==> src/rtl/id_ex_stage.sv <==
// ---------------------------------------------------------------------------
// id_ex_stage : decode/execute pipeline register with operand forwarding.
//
// Holds one decoded instruction between decode and execute and presents
// the ALU operands, operation and store data combinationally from that
// held entry.
//
// Optional feature macro: EX_FWD_EN
//   defined   - operands are forwarded from the EX/MEM and MEM/WB producers
//               (EX/MEM wins), and held register data is refreshed with the
//               forwarded values every stalled cycle. No interlock.
//   undefined - no forwarding; decode is interlocked while a source register
//               matches the held entry's rd or the EX/MEM rd.
//
// Ports
//   clk, rst                  clock, synchronous active-high reset
//   id_valid / id_ready       decode-side handshake
//   id_pc, id_imm             decoded PC and immediate
//   id_rs1_data, id_rs2_data  register-file read data
//   id_rs1, id_rs2, id_rd     source / destination register indices
//   id_use_pc, id_use_imm     A operand = PC, B operand = immediate
//   id_reg_write, id_alu_op   instruction writes rd, ALU operation
//   flush                     discard held entry, block capture
//   exm_*, mwb_*              EX/MEM and MEM/WB result producers
//   ex_valid / ex_ready       execute-side handshake
//   alu_a, alu_b, alu_op      ALU operands and operation
//   ex_pc, ex_store_data      held PC, forwarded rs2 value
//   ex_rd, ex_reg_write       held destination and write enable
// ---------------------------------------------------------------------------
package riscv_pkg;
  typedef enum logic [3:0] {
    ALU_ADD  = 4'd0,
    ALU_SUB  = 4'd1,
    ALU_SLL  = 4'd2,
    ALU_SLT  = 4'd3,
    ALU_SLTU = 4'd4,
    ALU_XOR  = 4'd5,
    ALU_SRL  = 4'd6,
    ALU_SRA  = 4'd7,
    ALU_OR   = 4'd8,
    ALU_AND  = 4'd9
  } alu_op_t;
endpackage

module id_ex_stage
  import riscv_pkg::*;
#(
  parameter int XLEN = 32
) (
  input  logic            clk,
  input  logic            rst,
  input  logic            id_valid,
  output logic            id_ready,
  input  logic [XLEN-1:0] id_pc,
  input  logic [XLEN-1:0] id_imm,
  input  logic [XLEN-1:0] id_rs1_data,
  input  logic [XLEN-1:0] id_rs2_data,
  input  logic [4:0]      id_rs1,
  input  logic [4:0]      id_rs2,
  input  logic [4:0]      id_rd,
  input  logic            id_use_pc,
  input  logic            id_use_imm,
  input  logic            id_reg_write,
  input  alu_op_t         id_alu_op,
  input  logic            flush,
  input  logic            exm_reg_write,
  input  logic [4:0]      exm_rd,
  input  logic [XLEN-1:0] exm_result,
  input  logic            mwb_reg_write,
  input  logic [4:0]      mwb_rd,
  input  logic [XLEN-1:0] mwb_result,
  output logic            ex_valid,
  input  logic            ex_ready,
  output logic [XLEN-1:0] alu_a,
  output logic [XLEN-1:0] alu_b,
  output alu_op_t         alu_op,
  output logic [XLEN-1:0] ex_pc,
  output logic [XLEN-1:0] ex_store_data,
  output logic [4:0]      ex_rd,
  output logic            ex_reg_write
);

  // Held entry
  logic            valid_q;
  logic [XLEN-1:0] pc_q;
  logic [XLEN-1:0] imm_q;
  logic [XLEN-1:0] rs1_data_q;
  logic [XLEN-1:0] rs2_data_q;
  logic [4:0]      rs1_q;
  logic [4:0]      rs2_q;
  logic [4:0]      rd_q;
  logic            use_pc_q;
  logic            use_imm_q;
  logic            reg_write_q;
  alu_op_t         alu_op_q;

  logic [XLEN-1:0] fwd_rs1;
  logic [XLEN-1:0] fwd_rs2;
  logic            hazard;
  logic            capture;

`ifdef EX_FWD_EN
  // EX/MEM is the younger producer, so it is checked first. x0 never forwards.
  always_comb begin
    fwd_rs1 = rs1_data_q;
    if (rs1_q != '0 && exm_reg_write && exm_rd == rs1_q)
      fwd_rs1 = exm_result;
    else if (rs1_q != '0 && mwb_reg_write && mwb_rd == rs1_q)
      fwd_rs1 = mwb_result;

    fwd_rs2 = rs2_data_q;
    if (rs2_q != '0 && exm_reg_write && exm_rd == rs2_q)
      fwd_rs2 = exm_result;
    else if (rs2_q != '0 && mwb_reg_write && mwb_rd == rs2_q)
      fwd_rs2 = mwb_result;
  end

  assign hazard = 1'b0;
`else
  assign fwd_rs1 = rs1_data_q;
  assign fwd_rs2 = rs2_data_q;

  // MEM/WB producers are covered by register-file write-through, so only the
  // held entry and EX/MEM need to stall decode.
  always_comb begin
    hazard = 1'b0;
    if (id_valid) begin
      if (id_rs1 != '0 &&
          ((valid_q && reg_write_q && rd_q == id_rs1) ||
           (exm_reg_write && exm_rd == id_rs1)))
        hazard = 1'b1;
      if (id_rs2 != '0 &&
          ((valid_q && reg_write_q && rd_q == id_rs2) ||
           (exm_reg_write && exm_rd == id_rs2)))
        hazard = 1'b1;
    end
  end

  logic unused_fwd_inputs;
  assign unused_fwd_inputs = ^{mwb_reg_write, mwb_rd, mwb_result, exm_result,
                               rs1_q, rs2_q};
`endif

  assign id_ready = (!valid_q || ex_ready) && !hazard && !flush;
  assign capture  = id_valid && id_ready;

  always_ff @(posedge clk) begin
    if (rst) begin
      valid_q     <= 1'b0;
      pc_q        <= '0;
      imm_q       <= '0;
      rs1_data_q  <= '0;
      rs2_data_q  <= '0;
      rs1_q       <= '0;
      rs2_q       <= '0;
      rd_q        <= '0;
      use_pc_q    <= 1'b0;
      use_imm_q   <= 1'b0;
      reg_write_q <= 1'b0;
      alu_op_q    <= ALU_ADD;
    end else if (flush) begin
      // Payload is left as-is; only the valid bit is dropped.
      valid_q <= 1'b0;
    end else if (capture) begin
      valid_q     <= 1'b1;
      pc_q        <= id_pc;
      imm_q       <= id_imm;
      rs1_data_q  <= id_rs1_data;
      rs2_data_q  <= id_rs2_data;
      rs1_q       <= id_rs1;
      rs2_q       <= id_rs2;
      rd_q        <= id_rd;
      use_pc_q    <= id_use_pc;
      use_imm_q   <= id_use_imm;
      reg_write_q <= id_reg_write;
      alu_op_q    <= id_alu_op;
    end else if (valid_q && ex_ready) begin
      valid_q <= 1'b0;
    end else if (valid_q) begin
      // Stalled: latch forwarded values so producers that retire during the
      // stall are not lost. Without forwarding this rewrites the same data.
      rs1_data_q <= fwd_rs1;
      rs2_data_q <= fwd_rs2;
    end
  end

  assign ex_valid      = valid_q;
  assign ex_pc         = pc_q;
  assign ex_rd         = rd_q;
  assign ex_reg_write  = reg_write_q;
  assign alu_op        = alu_op_q;
  assign alu_a         = use_pc_q  ? pc_q  : fwd_rs1;
  assign alu_b         = use_imm_q ? imm_q : fwd_rs2;
  assign ex_store_data = fwd_rs2;

endmodule

==> config.mk <==
export PLATFORM = asap7
export DESIGN_NAME = id_ex_stage
export DESIGN_NICKNAME = d
export VERILOG_FILES = /design/src/rtl/id_ex_stage.sv
export SDC_FILE = /design/constraint.sdc
export NUM_CORES = 1
export LEC_CHECK = 0
export ABC_AREA = 1
export BUFFER_PORTS_ARGS = -buffer_cell BUFx2_ASAP7_75t_R
export CELL_PAD_IN_SITES_DETAIL_PLACEMENT = 1
export CELL_PAD_IN_SITES_GLOBAL_PLACEMENT = 2
export CORE_MARGIN = 3
export CORE_UTILIZATION = 29
export CORNER = BC
export DETAILED_ROUTE_END_ITERATION = 6
export PLACE_DENSITY_LB_ADDON = 0.1
export SLEW_MARGIN = 10
export SYNTH_ARGS = -nofsm -noshare
export SYNTH_HDL_FRONTEND = slang
export SYNTH_SLANG_ARGS = --single-unit
==> constraint.sdc <==
# times in ps, capacitances in fF
create_clock -name clk -period 286 [get_ports clk]
set_clock_uncertainty 5 [all_clocks]
set_input_delay 42.9 -clock clk [delete_from_list [all_inputs] [get_ports clk]]
set_output_delay 42.9 -clock clk [all_outputs]
set_load 5 [all_outputs]
# After elaboration in Yosys (flattened, before gate mapping)
# Cells that the tools add are included.
# totals
input_bits,231
reg_bits,141
output_inout_bits,140
# op_classes
eq_ne,4
mux,9
reduce_logical,22
n_bitwise,1
# ops
cell,count
$mux W32,4
$eq A5 B5 Y1,4
$logic_and A1 B1 Y1,11
$reduce_bool A5 Y1,2
$mux W1,5
$logic_not A1 Y1,3
$logic_or A1 B1 Y1,3
$reduce_and A2 Y1,1
$reduce_bool A2 Y1,1
$reduce_or A2 Y1,1
$not A1 Y1,1

# Depth between registers and ports, before layout
# depth
depth_word,12
mapped_depth,12

# Least setup slack after synthesis
# No wires, ideal clock.
# synth_path
kind,register to register
startpoint,register rd_q[4] (netlist: ex_rd[4])
endpoint,register rs2_data_q[22] (netlist: ex_store_data[22])
required_time_ps,265.6
synth_period_minus_slack_ps,218.3
arrival_ps,197.9
setup_time_ps,15.4
setup_slack_ps,67.7
stages_incl_launch_ff,12
path_cell_list,DFFHQNx1 XOR2x2 NAND2x1 NOR2x1 NAND2x1 AOI21x1 NOR2x1 NAND3x2 BUFx6f BUFx4f OAI21x1 NOR2x2
# synth_via
elab_chain_cells,12
# synth_rtl
element,line,rtl
from (decl),91,logic [4:0] rd_q;
from (signal assigned),172,rd_q <= id_rd;
$eq A5 B5 Y1,129,((valid_q && reg_write_q && rd_q == id_rs1) ||
$logic_and A1 B1 Y1,129,
$logic_or A1 B1 Y1,129,
$logic_and A1 B1 Y1,128,if (id_rs1 != '0 &&
$mux W1,128,
$mux W1 *,132,if (id_rs2 != '0 &&
$mux W1 *,127,if (id_valid) begin
$logic_not A1 Y1 *,144,assign id_ready = (!valid_q || ex_ready) && !hazard && !flush;
$logic_and A1 B1 Y1 * (2 in series),144,
$logic_and A1 B1 Y1 *,145,assign capture = id_valid && id_ready;
$reduce_and A2 Y1 (no source line) *,--,
to (signal assigned),169,rs2_data_q <= id_rs2_data;
to (signal assigned),183,rs2_data_q <= fwd_rs2;
to (decl),88,logic [XLEN-1:0] rs2_data_q;
# Mark *: on every way between the ends. The rest lies on a longest branch, timed or not.
# A chain may end at the register's enable or synchronous reset.

# Worst setup path in the final report
# layout_path
startpoint,register use_imm_q
endpoint,output alu_b[31]
# layout_via
elab_chain_cells,1
# layout_rtl
element,line,rtl
from (decl),93,logic use_imm_q;
from (signal assigned),174,use_imm_q <= id_use_imm;
$mux W32,193,assign alu_b = use_imm_q ? imm_q : fwd_rs2;
to (decl),75,"output logic [XLEN-1:0] alu_b,"
# Every way passes these cells.

==> summary.md <==
| Metric | Value |
|---|---|
| Status | finished clean |
| Total detailed-routing wirelength | 3758 um |
| Die area | 658.5 um2 |
| Clock transition at path regs | 11 ps |
| CTS buffer count | 17 |
| Iter 0 DRT Violations | 111 |
| M2 usage | 12.47% |
| Maximum number of pins on one net before global-route repair | 66 |
| Hold Crit Class | input pin to flop |
| Syn Inst Count | 923 |
| Pwr dens | 14240 mW/mm2 |
| Fmax | 3581 MHz |
| Max-cap violations | 0 |
| Clock sink count | 141 |
| Final worst setup slack | 6.755 ps |
| # rows | 71 |
| First-pass GRT wire length | 5569 um |
| Hold Path Depth | 4 |
| Vias in the first global route | 9536 |
| Detailed placement HPWL | 2893 um |
| Commonest non-fill, non-tap cell in the layout | BUFx2 |
| Via/cell ratio | 5.689 |
| RR Endpoint | ex_store_data[11]$_SDFFE_PP0P_ |
| Fin. max-slew vios | 0 |
| Initial Util | 29.83% |
| Worst path cell trace | BUFx8, NOR2x1, AO21x1, BUFx2 |
| Reg-to-reg setup timing slack | 20 ps |
| Commonest cells after routing, fill and taps aside | BUFx2 (580), NOR2x1 (313), OAI21x1 (141), DFFHQNx1 (139), INVx1 (117) |
| I/O Pins | 371 |
| Total GRT Usage | 6.862% |
| Max-slew headroom | 57.85% |
| Synth Area per Inst | 0.1215 um2 |
| Area delta synth->final | 45.04% |
| Final net count | 1727 |
| GRT overflow | 0 |
| DR pass1 iterations | 4 |
| Clk Latency, worst-skew pair | 63 ps |
| Crit Reg-Reg Startpoint | ex_rd[3]$_SDFFE_PP0P_ |
| Worst R2R Path Depth | 10 |
| Chip Height | 25.66 um |
| Drt wl/cell | 2.276 um |
| Core Area | 375.8 um2 |
| GP Congestion | 0.5358 |
| Synth top area cells | DFFHQNx1 (37%), NOR2x1 (25%), OAI21x1 (15%) |
| H-tree Lvls | 4 |
| Data required, critical path | 238 ps |
| Max rail drop VDD | 4.998 mV |
| Critical path peak fanout | 65 |
| Hold Vio Cnt, Final | 0 |
| Critical Path AT | 231 ps |
| Share of cells above drive strength 1 | 47.38% |
| Fin crit share | 97.64% |
| Port bufs | 300 |
| Root buffer cell | BUFx4 |
| Worst hold path endpoint | fwd_rs1[9]$_SDFFE_PP0P_ |
| Clock buffer depth | 2 |
| Synth cell types | 26 |
| GR M3 Demand/Resource | 12.54% |
| M4 Use GR | 4.914% |
| Antenna cell count | 0 |
| Crit path kind | flop to primary output |
| Worst path slowest cell | DFFHQNx2 |
| Via count | 9392 |
| Sequential element share of the synthesized area | 36.68% |
| #FFs+latches synth | 141 |
| Mapped Area | 112.1 um2 |
| Dpl ws | 22.44 ps |
| Post-synth top area share | 36.68% |
| CTS tree | built |
| Final ANT Viol Nets | 0 |
| CP max stage delay | 40 ps |
| GRT busiest layer | M3 |
| RSZ-0062 raised after global routing | no |
| Synth warnings | 1 |
| Setup TNS | 0 ps |
| Net Count, Synth | 1154 |
| Fin crit period | 279.2 ps |
| Die width | 25.66 um |
| Hold_sp | id_rs1_data[9] |
| Least-Margin Pin Slew | 134.9 ps |
| Cell taking the most area after synthesis | DFFHQNx1 |
| Number of remaining DRC errors | 0 |
| Final setup fails | 0 |
| Critical path capture point type | primary output |
| Leak | 97.06 nW |
| Startpoint types | flop |
| Fillcell total | 2688 |
## Yosys cell counts, drive strengths merged
cell type,number
AND2,35
AO21,64
AOI21,3
BUF,59
DFFHQN,141
INV,118
NAND2,7
NAND3,4
NOR2,324
NOR3,3
OA21,1
OAI21,141
OR2,1
OR4,2
XNOR2,4
XOR2,16
## metrics by stage
step	hold slack, ps	std cells	instance area [um2]	utilization, %	power (W)
after floorplan	40.58	923	112.1	-	0.001313
after global placement	41.57	1333	136.4	36.29	0.001486
after detailed placement	41.74	1333	136.4	36.29	0.001487
after CTS	-13.59	1642	161.8	43.05	0.002339
after global routing	1.064	1651	162.6	43.27	0.002398
final	4.403	1651	162.6	43.27	0.002316
## critical path, delay by kind of cell, from the launching register on
family	cells	cell delay (ps)
and+or+nand+nor	1	22
DFF	1	40
AOI/OAI and AO/OA	1	19
buffers and inverters	2	48
## report_power, final
| part | switching (W) | internal, W | leakage, nW |
|---|---|---|---|
| sequential | 0.0000285 | 0.000816 | 22.9 |
| clock | 0.000318 | 0.000448 | 4.66 |
| combinational | 0.000394 | 0.000311 | 69.5 |
| total | 0.000740 | 0.00157 | 97.1 |
## flip-flops by register name, indices dropped and copies added, names as in the netlist
name and count:
ex_rd 5, fwd_rs1 32, ex_reg_write 1, ex_valid 1
imm_q 32, ex_store_data 32, ex_pc 32, use_pc_q 1
use_imm_q 1, alu_op 4
## layer usage
| metal | routed length, um | share of wire (%) | vias up |
|---|---|---|---|
| M4 | 486 | 13 | 207 |
| M1 | - | - | 3962 |
| M6 | 0 | 0 | 0 |
| M5 | 353 | 9.4 | 4 |
| M7 | 0 | 0 | - |
| M3 | 1604 | 43 | 404 |
| M2 | 1313 | 35 | 4815 |
## repair_timing
action                     in CTS  in global routing
pin swaps                       2                  2
setup buffers                   3                  2
setup endpoints to repair       1                  5
resized for setup               0                  5
hold buffers                  274                  7
hold endpoints to repair      141                  4
## area by class of cell
cell class              count  area, um2  area share [%]
clock buffers              24      4.534           2.789
repair buffers            613      46.89           28.84
inverters                 118      5.190           3.192
multi-input cells         605      60.08           36.95
flip-flops and latches    141      41.14           25.30
well taps                 142      4.141           2.547
clock inverters             8     0.6124          0.3766
## how the worst max path moves through the flow
stage	start	to	slack, ps	depth (start not counted)
finish	use_imm_q$_SDFFE_PP0P_	alu_b[31]	7	4
global route	use_imm_q$_SDFFE_PP0P_	alu_b[31]	0.7	4
CTS	ex_rd[3]$_SDFFE_PP0P_	id_ready	3	8
detailed placement	id_rs2[4]	imm_q[24]$_SDFFE_PP0P_	22	10
global placement	id_rs2[4]	imm_q[28]$_SDFFE_PP0P_	22	10
floorplan	ex_rd[4]$_SDFFE_PP0P_	ex_store_data[22]$_SDFFE_PP0P_	68	11
## logic make-up (layout without fill, tap and decap cells)
kind of cell	Yosys count	in the layout	share of synthesized area, %
xor+xnor	20	20	2.900
flops	141	141	36.68
compound gates	209	209	20.07
simple gates	376	376	30.58
buf+inv	177	763	9.780
Note: power is estimated with default switching activity, not from simulation.
